<file path="src/rtl/serial_pattern_tx_pkg.sv">
// Shared definitions for the serial pattern transmitter and the detector benches that consume its stream.
package serial_pattern_tx_pkg;

    typedef enum logic [1:0] {
        S_IDLE  = 2'd0,
        S_SHIFT = 2'd1,
        S_GAP   = 2'd2,
        S_DONE  = 2'd3
    } state_t;

    localparam int DEF_WIDTH = 8;
    localparam int DEF_GAP   = 2;
    localparam int DEF_CNT_W = 4;

endpackage

</file>
<file path="src/rtl/serial_pattern_tx_if.sv">
// Request/stream bundle between a pattern source (master) and the transmitter (slave).
interface serial_pattern_tx_if
    import serial_pattern_tx_pkg::*;
#(
    parameter int WIDTH = DEF_WIDTH,
    parameter int CNT_W = DEF_CNT_W
) ();

    logic             start;
    logic [WIDTH-1:0] pattern;
    logic [CNT_W-1:0] repeat_cnt;
    logic             control;
    logic             frame;
    logic             busy;
    logic             done;

    modport master (
        output start, pattern, repeat_cnt,
        input  control, frame, busy, done
    );

    modport slave (
        input  start, pattern, repeat_cnt,
        output control, frame, busy, done
    );

endinterface

</file>
<file path="src/rtl/serial_pattern_tx_shreg.sv">
// MSB-first shift register with a reload copy. msb is always the next bit to be presented;
// shifting while last_bit is set wraps back to the start of the reload copy.
module serial_pattern_tx_shreg #(
    parameter int WIDTH = 8
) (
    input  logic             clk,
    input  logic             reset,
    input  logic             load,
    input  logic             shift,
    input  logic [WIDTH-1:0] data,
    output logic             msb,
    output logic             last_bit
);

    localparam int               IDX_W    = (WIDTH > 1) ? $clog2(WIDTH) : 1;
    localparam logic [IDX_W-1:0] LAST_IDX = IDX_W'(WIDTH - 1);

    // sr holds the bits after the one currently on the wire; bit_idx indexes the wire bit.
    logic [WIDTH-1:0] sr;
    logic [WIDTH-1:0] reload;
    logic [IDX_W-1:0] bit_idx;

    always_ff @(posedge clk or negedge reset) begin
        if (!reset) begin
            sr      <= '0;
            reload  <= '0;
            bit_idx <= '0;
        end else if (load) begin
            reload  <= data;
            sr      <= data << 1;
            bit_idx <= '0;
        end else if (shift) begin
            if (last_bit) begin
                sr      <= reload << 1;
                bit_idx <= '0;
            end else begin
                sr      <= sr << 1;
                bit_idx <= bit_idx + 1'b1;
            end
        end
    end

    assign last_bit = (bit_idx == LAST_IDX);
    assign msb      = last_bit ? reload[WIDTH-1] : sr[WIDTH-1];

endmodule

</file>
<file path="src/rtl/serial_pattern_tx.sv">
// Serial pattern transmitter: sends a latched pattern MSB-first repeat_cnt+1 times with
// GAP idle cycles between frames, then pulses done.
module serial_pattern_tx
    import serial_pattern_tx_pkg::*;
#(
    parameter int WIDTH = DEF_WIDTH,
    parameter int GAP   = DEF_GAP,
    parameter int CNT_W = DEF_CNT_W
) (
    input  logic              clk,
    input  logic              reset,
    serial_pattern_tx_if.slave bus
);

    localparam int               GAP_W    = (GAP > 1) ? $clog2(GAP) : 1;
    localparam logic [GAP_W-1:0] GAP_LAST = GAP_W'((GAP > 0) ? GAP - 1 : 0);

    state_t           state;
    logic [CNT_W-1:0] rep;
    logic [GAP_W-1:0] gap_cnt;
    logic             control_q;
    logic             frame_q;
    logic             busy_q;
    logic             done_q;

    logic load;
    logic shift;
    logic gap_end;
    logic msb;
    logic last_bit;

    assign gap_end = (state == S_GAP) && (gap_cnt == GAP_LAST);
    assign load    = (state == S_IDLE) && bus.start;
    // The shift register advances on every in-frame bit, on a back-to-back wrap, and when a gap ends.
    assign shift   = ((state == S_SHIFT) && (!last_bit || ((rep != '0) && (GAP == 0)))) || gap_end;

    serial_pattern_tx_shreg #(.WIDTH(WIDTH)) u_shreg (
        .clk      (clk),
        .reset    (reset),
        .load     (load),
        .shift    (shift),
        .data     (bus.pattern),
        .msb      (msb),
        .last_bit (last_bit)
    );

    always_ff @(posedge clk or negedge reset) begin
        if (!reset) begin
            state     <= S_IDLE;
            rep       <= '0;
            gap_cnt   <= '0;
            control_q <= 1'b0;
            frame_q   <= 1'b0;
            busy_q    <= 1'b0;
            done_q    <= 1'b0;
        end else begin
            case (state)
                S_IDLE: begin
                    if (bus.start) begin
                        state     <= S_SHIFT;
                        rep       <= bus.repeat_cnt;
                        control_q <= bus.pattern[WIDTH-1];
                        frame_q   <= 1'b1;
                        busy_q    <= 1'b1;
                    end
                end
                S_SHIFT: begin
                    if (!last_bit) begin
                        control_q <= msb;
                    end else if (rep != '0) begin
                        rep <= rep - 1'b1;
                        if (GAP == 0) begin
                            control_q <= msb;
                        end else begin
                            state     <= S_GAP;
                            gap_cnt   <= '0;
                            control_q <= 1'b0;
                            frame_q   <= 1'b0;
                        end
                    end else begin
                        state     <= S_DONE;
                        control_q <= 1'b0;
                        frame_q   <= 1'b0;
                        done_q    <= 1'b1;
                    end
                end
                S_GAP: begin
                    if (gap_end) begin
                        state     <= S_SHIFT;
                        control_q <= msb;
                        frame_q   <= 1'b1;
                    end else begin
                        gap_cnt <= gap_cnt + 1'b1;
                    end
                end
                S_DONE: begin
                    state  <= S_IDLE;
                    done_q <= 1'b0;
                    busy_q <= 1'b0;
                end
            endcase
        end
    end

    assign bus.control = control_q;
    assign bus.frame   = frame_q;
    assign bus.busy    = busy_q;
    assign bus.done    = done_q;

endmodule

</file>
<file path="src/flat_wrapper.sv">
// flat-port wrapper written by rule: the top's interface ports become plain ports
module serial_pattern_tx_flat import serial_pattern_tx_pkg::*;
#(
    parameter int WIDTH = DEF_WIDTH,
    parameter int GAP   = DEF_GAP,
    parameter int CNT_W = DEF_CNT_W
)
  (clk, reset, bus_start, bus_pattern, bus_repeat_cnt, bus_control, bus_frame, bus_busy, bus_done);
  serial_pattern_tx_if #(.WIDTH(WIDTH), .CNT_W(CNT_W)) bus_i ();
  input  logic clk;
  input  logic reset;
  input wire logic [$bits(bus_i.start)-1:0] bus_start;
  input wire logic [$bits(bus_i.pattern)-1:0] bus_pattern;
  input wire logic [$bits(bus_i.repeat_cnt)-1:0] bus_repeat_cnt;
  output wire logic [$bits(bus_i.control)-1:0] bus_control;
  output wire logic [$bits(bus_i.frame)-1:0] bus_frame;
  output wire logic [$bits(bus_i.busy)-1:0] bus_busy;
  output wire logic [$bits(bus_i.done)-1:0] bus_done;
  assign bus_i.start = bus_start;
  assign bus_i.pattern = bus_pattern;
  assign bus_i.repeat_cnt = bus_repeat_cnt;
  assign bus_control = bus_i.control;
  assign bus_frame = bus_i.frame;
  assign bus_busy = bus_i.busy;
  assign bus_done = bus_i.done;
  serial_pattern_tx #(.WIDTH(WIDTH), .GAP(GAP), .CNT_W(CNT_W)) u_core (.clk(clk), .reset(reset), .bus(bus_i));
endmodule
</file>
<file path="config.mk">
export PLATFORM = asap7
export DESIGN_NAME = serial_pattern_tx_flat
export DESIGN_NICKNAME = d
export VERILOG_FILES = /design/src/rtl/serial_pattern_tx_pkg.sv /design/src/rtl/serial_pattern_tx_if.sv /design/src/rtl/serial_pattern_tx_shreg.sv /design/src/rtl/serial_pattern_tx.sv /design/src/flat_wrapper.sv
export SDC_FILE = /design/constraint.sdc
export NUM_CORES = 1
export LEC_CHECK = 0
export ABC_AREA = 1
export ABC_CLOCK_PERIOD_IN_PS = 330
export BUFFER_PORTS_ARGS = -buffer_cell BUFx2_ASAP7_75t_R
export CORE_MARGIN = 1
export CORE_UTILIZATION = 59
export CORNER = TC
export CTS_BUF_LIST = BUFx8_ASAP7_75t_R BUFx16f_ASAP7_75t_R
export DETAILED_ROUTE_END_ITERATION = 12
export PLACE_DENSITY_LB_ADDON = 0.15
export SETUP_SLACK_MARGIN = 50.0
export SYNTH_ARGS = -nofsm -noshare
export SYNTH_HDL_FRONTEND = slang
export SYNTH_SLANG_ARGS = --single-unit
</file>
<file path="constraint.sdc">
# times in ps, capacitances in fF
create_clock -name clk -period 330 [get_ports clk]
set_clock_uncertainty 15 [all_clocks]
set_input_delay 66 -clock clk [delete_from_list [all_inputs] [get_ports clk]]
set_output_delay 66 -clock clk [all_outputs]
set_load 1 [all_outputs]
</file>
Word level (Yosys, flattened, before mapping):

Index checks and enable logic that the tools add are counted.

* register bits after elaboration: 30
* bits in latches: 0
* memory bits (writable): 0
* bits in read-only memories: 0
* bits of input ports: 15
* output and inout port bits: 4
* logic and storage cells: 75
* memories kept: 0

* $add $sub $neg: 3
* multipliers: 0
* divide/modulo/power cells: 0
* magnitude comparators: 0
* equal/unequal tests: 10
* shift-type cells: 0
* muxes and demuxes: 32
* bitwise gates (word level): 0
* reductions and logical operators: 20

Operators with widths (count)
* 2-to-1 mux 8 bit: 3
* 2-to-1 mux 1 bit: 13
* 2-to-1 mux 4 bit: 3
* AND reduction 4 bit: 3
* nonzero test 2 bit: 5
* 2-to-1 mux 3 bit: 3
* AND reduction 3 bit: 3
* inequality test 2 bit (second input constant): 4
* case mux 2 bit (4 select lines): 1
* case mux 4 bit (2 select lines): 1
* 2-to-1 mux 2 bit: 3
* case mux 1 bit (2 select lines): 3
* case mux 1 bit (3 select lines): 2
* equality test 2 bit (second input constant): 2
* inequality test 2 x 1 -> 1 bit (second input constant): 2
* nonzero test 4 bit: 1
* subtractor 4 x 1 -> 4 bit (second input constant): 1
* adder 3 x 1 -> 3 bit (second input constant): 1
* equality test 3 bit (second input constant): 1
* logical AND 1 bit: 3
* nonzero test 3 bit: 1
* equality test 2 x 1 -> 1 bit (second input constant): 1
* logical NOT 2 bit: 1
* AND reduction 2 bit: 1
* other kinds (3): 3

Logic depth before layout (Yosys ltp):

Gate-level depths: netlist of the first run.

* depth after elaboration: 6
* depth in mapped cells: 8
* mapped depth without buffers: 7

By module:

From an unflattened synthesis of the first run, not the netlist that was laid out.

* cell total of the unflattened synthesis: 177
* area total of the unflattened synthesis: 26.113 µm²

Modules (own cells, without submodules)
* serial_pattern_tx_shreg: instances 1, cells an instance 85, area each 13.559 µm², sequential area each 6.823 µm²
* serial_pattern_tx: instances 1, cells an instance 92, area each 12.553 µm², sequential area each 4.170 µm²

Worst setup path after synthesis of the first run:

Ideal clock, no wire load.

* path kind: register to register
* start point: register u_core.state[1]
* end point: register u_core.u_shreg.sr[4]
* library setup time: 22.9 ps
* arrival time: 234.2 ps
* data required time: 292.1 ps
* setup slack: 57.9 ps
* stages on the path, launching flop included: 9
* buffers on the path: 1
* clock period less this slack: 272.1 ps
* cell sequence: DFFASRHQNx1 -> INVx4 -> NOR2x2 -> INVx6 -> NOR2x2 -> NOR2x2 -> BUFx12f -> AOI21x1 -> NAND2x2

* word-level cells in the longest chain between the ends: 4
* elaborated cells between the ends (all ways): 9

RTL lines
* start: declaration: line serial_pattern_tx.sv:18 `state_t state;`
* start signal: assignment: line serial_pattern_tx.sv:49 `state <= S_IDLE;`
* start signal: assignment: line serial_pattern_tx.sv:60 `state <= S_SHIFT;`
* start signal: assignment: line serial_pattern_tx.sv:75 `state <= S_GAP;`
* equality test 2 x 1 -> 1 bit or equality test 2 bit (tied branches): line serial_pattern_tx.sv:35, serial_pattern_tx.sv:32
* logical AND 1 bit, on equally long branches: line serial_pattern_tx.sv:35, serial_pattern_tx.sv:32
* logical OR 1 bit: line serial_pattern_tx.sv:35 `assign shift = ((state == S_SHIFT) && (!last_bit || ((rep != '0) && (GAP == 0)))) || gap_end;`
* nonzero test 2 bit (no line)
* end signal: assignment: line serial_pattern_tx_shreg.sv:30 `sr <= data << 1;`
* end signal: assignment: line serial_pattern_tx_shreg.sv:34 `sr <= reload << 1;`
* end signal: assignment: line serial_pattern_tx_shreg.sv:37 `sr <= sr << 1;`
* end: declaration: line serial_pattern_tx_shreg.sv:19 `logic [WIDTH-1:0] sr;`

Parallel ways exist; a longest one is shown, timed or not.
A chain may end at the register's enable or synchronous reset.

Final worst setup path of the first run:

* start point: register u_core.state[0]
* end point: register u_core.u_shreg.sr[6]

Same word-level chain as after synthesis.

==> out/metrics.cfg, run 1 <==
[die]
num_rows=24
core_area_um2=43.0
die_x_um=8.67
die_y_um=8.67
die_area_um2=75.2
initial_core_util_pct=61.0
ioPinCount=19

[global_route]
grt_pass1_wl_um=683
gr-total-overflow=0
grtUsageTotal_pct=7.26
first_global_vias=1592
grt_max_degree=30

[sta]
fin_crit_sh_pct=83.0
worst_slew_pin_slew_ps=124
hold_violations=0
max-slew-margin-rel_pct=61.1
fmax_mhz=3650
fin_crit_ps=274
fin_setup_tns_ps=0
slew_violations=0
rsz0062_at_grt=true
fin_ws_ps=56.1
setup-violations-final=0

[clock_tree]
cts.sinks=29
cts.hold.buffers_added=0
cts_buffer_depth=2
clkTransAtPathRegs_ps=14
insertion_delay_ps=47
htreeDepth=2
numCtsBuffers=5
cts_tree=done
root_buffer=BUFx8

[yosys]
yosysTopAreaCellShare_pct=41.8
syn_inst=194
synthesis.area_um2=26.3
yosys_warnings=1
yosys.area.top_type=DFFASRHQNx1
synth_area_per_cell_um2=0.135
ys_types=24
yosysSeqAreaShare_pct=41.8
synth.ff_latch_count=29
synth.top_cells.by_area=DFFASRHQNx1 (42%), NAND2x1 (12%), OAI21x1 (9.3%)

[route]
routed_wl_um=405
dr_wl_m3_um=203
dr_wl_m4_um=29
drt-m2-wl_um=153
dr.pass1.iters=3
ant_nets=0
wl_per_cell_um=1.35
drt_iter0_markers=17
via_per_inst=5.61
drcViolationCount=0
via_count=1684

[placed_design]
hpwl_um=311
portBuffers=18
routabilityCongestion=0.516
preCtsSetupSlack_ps=23.5

[setup_path]
ff2ff_path_depth=7
cp-start-kind=register
reg2reg_from=u_core.state[0]
crit_path_end_kind=register
critPathKind=reg -> reg
required_ps=344
critical_path.top_delay_family=flip-flops
r2r_slack_ps=56
critPathMaxFanout=9
cp_slowest_cell=DFFASRHQNx1
cpPeakStageDelay_ps=85
worst-path-buf-inv=2
timing.rr.end=u_core.u_shreg.sr[6]
critPathArrivalTime_ps=288
critPathLaunch=u_core.state[0]
path_cells=NAND3x1 -> BUFx3 -> NAND2x1 -> NOR2x2 -> BUFx6f -> AOI21x1 -> NAND2x2

[final_layout]
area_growth_pct=20.8
fin_nets=266
layout-drive-gt1-share_pct=25.0
mostFrequentLayoutCell=NAND2x1
antennaDiodeCount=0
layout_common_cells=NAND2x1 (36), INVx1 (31), DFFASRHQNx1 (29), TIEHIx1 (29), OAI21x1 (21)

[job]
max-cap-violations=0

[pwr]
power.density_nw_per_um2=20500
power.leakage_nw=21.9
vdd_ir_drop_max_mv=4.82

[outcome]
status=finished, final reports clean

[worst_hold_path]
hold_class=in -> async

metal layers:
| layer | part of all wire (%) | GRT usage, % | vias to the layer above |
|---|---|---|---|
| M7 | 0 | 0 | - |
| M6 | 0 | 0 | 0 |
| M5 | 4.4 | 3.68 | 0 |
| M4 | 7.2 | 2.65 | 16 |
| M3 | 50 | 14.1 | 73 |
| M2 | 38 | 15.2 | 912 |
| M1 | - | - | 683 |
synthesized netlist by cell type, drive strengths merged:
master      n
AOI21      11
NOR2       14
NOR3        1
XOR2        3
TIEHI       1
OA21        3
NAND3       2
NAND2      42
AND3        2
AND2        9
OAI21      21
AOI22       1
AO21       14
DFFASRHQN  29
OR3         2
INV        33
BUF         6
cell families (layout without fill, tap and decap cells):
family / after synthesis / after routing / synth area share, %
and+or+nand+nor: 72 / 72 / 26.8
AOI/OAI and AO/OA: 50 / 50 / 20.6
buffers and inverters: 39 / 69 / 8.77
DFF: 29 / 29 / 41.8
xor gates and xnor gates: 3 / 3 / 1.83
other: 1 / 29 / 0.166
repair_timing:
item / CTS / global route
pin swaps: 2 / 0
gates resized for setup: 0 / 1
endpoints found under the hold margin: 0 / 0
setup buffers: 5 / 1
setup endpoints to repair: 10 / 8
power breakdown:
part	internal, mW	leakage [nW]	switching (mW)
clock	0.0544	1.40	0.0410
combinational	0.147	15.7	0.206
sequential	0.165	4.83	0.0377
total	0.366	21.9	0.285
how the worst max path moves through the flow:
stage | slack, ps | depth (start not counted) | end
floorplan | 58 | 8 | u_core.u_shreg.sr[4]
global placement | 30 | 6 | u_core.u_shreg.sr[4]
detailed placement | 23 | 6 | u_core.u_shreg.sr[4]
CTS | 51 | 7 | u_core.u_shreg.sr[6]
global route | 49 | 7 | u_core.u_shreg.bit_idx[0]
finish | 56 | 7 | u_core.u_shreg.sr[6]
registers in the layout (all words and copies together), names as in the netlist:
name / count
u_core.bus.done: 1
u_core.bus.busy: 1
u_core.bus.frame: 1
u_core.bus.control: 1
u_core.gap_cnt: 1
u_core.u_shreg.bit_idx: 3
u_core.u_shreg.sr: 7
u_core.rep: 4
u_core.state: 2
u_core.u_shreg.reload: 8
cell type report:
class	instances	area, um2
clock buffers	5	0.875
clock inverters	3	0.204
inverters	33	1.56
tie cells	29	1.27
flip-flops and latches	29	11.0
repair buffers	28	2.36
multi-input cells	125	13.1
fillers	227	11.3
well taps	48	1.40
worst reg2reg max path: cells and delay by family, from the launching register on:
| kind | cells | stage delay, ps |
|---|---|---|
| buffers and inverters | 2 | 55 |
| AND/OR/NAND/NOR | 4 | 82 |
| AO/OA/AOI/OAI | 1 | 20 |
| flip-flops | 1 | 85 |
through the flow:
| stage | utilization, % | hold WS [ps] | total power, mW | std cells | instance area [um2] |
|---|---|---|---|---|---|
| 4_1_cts | 73.2 | 26.0 | 0.649 | 299 | 31.5 |
| 3_3_place_gp | 69.3 | 49.5 | 0.525 | 286 | 29.8 |
| 2_1_floorplan | - | 29.8 | 0.506 | 222 | 27.5 |
| 5_1_grt | 73.7 | 25.8 | 0.677 | 300 | 31.7 |
| 3_5_place_dp | 69.3 | 51.3 | 0.529 | 286 | 29.8 |
| 6_report | 73.7 | 24.1 | 0.651 | 300 | 31.7 |
Power figures use the tool's default switching activity.
==> run 2, diff against run 1 <==
Settings changed: ABC_AREA 1 to 0, ABC_CLOCK_PERIOD_IN_PS 330 to 285, CORE_UTILIZATION 59 to 58.
Clock period 330 ps to 285 ps, I/O delays scaled along.
==> run 2 against run 1 <==
Effect of this change: clock power up 18%; sequential power decreased by 22%; maximum frequency grew 7.6%; critical endpoint is now u_core.u_shreg.bit_idx[2]; wire length rose by 24%; non-clock buffer count rose by 22; hold slack worse by 9.5 ps; via count grew 8.8%; register-to-register slack lost 26 ps; area after synthesis shrank 11%; combinational power is 41% lower; count of clock-buffer cells in the layout up 1; worst setup slack lost 26 ps; largest cell class is now registers.
==> out/metrics.cfg, run 2 <==
[yosys]
synth.ff_latch_count=29
yosysSeqAreaShare_pct=47.2
synthesis.area_um2=23.3
ys_async_sr_fraction_pct=100
synth_ff_type=DFFASRHQNx1
synth_fa_ha_area_share_pct=0
yosysTopAreaCellShare_pct=47.2
syn_inst=158
synth_compound_area_share_pct=28.7
yosys.area.top_type=DFFASRHQNx1
synth-simple-area-share_pct=16.9
yosys-top-cells-count=AO21x1 (31), DFFASRHQNx1 (29), INVx1 (15)
synth_xor_area_share_pct=0
yosys_warnings=1
ys_types=31
synth_area_per_cell_um2=0.147
synth_comb_area_leader=compound AO/OA/AOI/OAI gates
synth.most_common_cell=AO21x1
synth.top_cells.by_area=DFFASRHQNx1 (47%), AO21x1 (12%), NOR2x1 (4.9%)

[sta]
slew_violations=0
worst_slew_pin_slew_ps=132
setup-violations-final=0
fin_setup_tns_ps=0
fin_crit_sh_pct=89.3
rsz0062_at_grt=true
fin_crit_ps=255
max-slew-margin-rel_pct=58.8
fmax_mhz=3930
hold_violations=0
fin_ws_ps=30.4

[route]
dr_wl_m4_um=51
routed_wl_um=502
wl_per_cell_um=1.79
ant_nets=0
dr_wl_m3_um=274
via_per_inst=6.52
drt_iter0_markers=68
drcViolationCount=0
dr.pass1.iters=3
via_count=1833
drt-m2-wl_um=152

[setup_path]
critPathKind=reg -> reg
timing.rr.end=u_core.u_shreg.bit_idx[2]
crit_path_end_kind=register
critPathArrivalTime_ps=267
r2r_slack_ps=30
ff2ff_path_depth=6
required_ps=297
cp-start-kind=register
reg2reg_from=u_core.state[0]
critPathMaxFanout=7

[global_route]
grt_pass1_wl_um=815
grtUsageTotal_pct=9.52
first_global_vias=1708
grt_max_degree=30
gr-total-overflow=0

[final_layout]
area_growth_pct=34.5
regMostFlops=u_core.u_shreg.reload
largest_registers=u_core.u_shreg.reload x8, u_core.u_shreg.sr x7, u_core.rep x4
fin_area_um2=31.3
largest_register_ffs=8
mostFrequentLayoutCell=AO21x1
layout-drive-gt1-share_pct=32.8
fin_nets=250
layout_common_cells=AO21x1 (30), DFFASRHQNx1 (29), TIEHIx1 (29)
finalNonFillerCells=281
multiInputGateArea_um2=11.0
antennaDiodeCount=0
fillers=167
seqCellArea_um2=11.0

[placed_design]
portBuffers=18
hpwl_um=305
placed_area_um2=27.2
preCtsSetupSlack_ps=10.8
routabilityCongestion=0.486
dp_cells=251

[job]
max-cap-violations=0

[clock_tree]
cts_tree=done
root_buffer=BUFx8
clkTransAtPathRegs_ps=13
cts.sinks=29
numCtsBuffers=5
insertion_delay_ps=46
cts_buffer_depth=2
htreeDepth=2

[die]
die_y_um=8.33
num_rows=23
core_area_um2=38.9
ioPinCount=19
die_area_um2=69.5
initial_core_util_pct=59.8
die_x_um=8.33

[outcome]
status=finished, final reports clean

[worst_hold_path]
hold_class=in -> async

[pwr]
power.leakage_nw=23.6
power.density_nw_per_um2=15300
vdd_ir_drop_max_mv=6.42

[run 2: layer usage]
metal,vias up,share of wire (%),GRT usage (%)
M6,0,0,0
M4,23,10,3.09
M5,0,4.6,3.18
M3,129,55,20.4
M1,672,-,-
M7,-,0,0
M2,1009,30,19.7
[run 2: what timing repair did]
item / 4_1_cts / 5_1_grt
pin swaps: 8 / 11
hold buffers: 0 / 0
cloned: 1 / 0
setup endpoints to repair: 25 / 20
gates resized for setup: 12 / 3
setup buffers: 18 / 4
[run 2: logic make-up (layout without fill, tap and decap cells)]
| logic type | after synthesis | in the layout |
|---|---|---|
| flops | 29 | 29 |
| compound gates | 62 | 63 |
| other cells | 1 | 29 |
| simple gates | 40 | 40 |
| buf+inv | 26 | 74 |
[run 2: critical path, cell delays in order (launching register included)]
cell         delay, ps
DFFASRHQNx1         75
INVx3               20
BUFx6f              21
NAND2x2             11
OA22x2              37
OR3x1               36
AOI221x1            17
[run 2: worst max-delay path by stage]
stage,from,to,slack [ps]
2_1_floorplan,u_core.state[0],u_core.rep[0],21
3_3_place_gp,u_core.state[0],u_core.u_shreg.sr[2],14
3_5_place_dp,u_core.state[0],u_core.u_shreg.sr[6],11
4_1_cts,u_core.state[1],u_core.u_shreg.bit_idx[2],37
5_1_grt,u_core.state[1],u_core.u_shreg.bit_idx[2],26
6_report,u_core.state[0],u_core.u_shreg.bit_idx[2],30
[run 2: area by class of cell]
type / count / share of cell area (%)
well taps: 46 / 4.29
clock inverters: 1 / 0.140
tie cells: 29 / 4.05
inverters: 17 / 2.52
flip-flops and latches: 29 / 35.1
multi-input cells: 103 / 35.1
clock buffers: 6 / 3.36
repair buffers: 50 / 15.4
[run 2: report_power, final]
group	switching [mW]	internal, mW	total, mW
combinational	0.0995	0.108	0.208
sequential	0.0188	0.139	0.158
clock	0.0417	0.0718	0.113
[run 2: through the flow]
stage / util (%) / total power [mW] / hold WS [ps]
floorplan: - / 0.298 / 20.8
global placement: 70.0 / 0.317 / 51.1
detailed placement: 70.0 / 0.321 / 51.0
CTS: 79.3 / 0.468 / 16.7
global route: 80.4 / 0.492 / 15.7
finish: 80.4 / 0.479 / 14.6
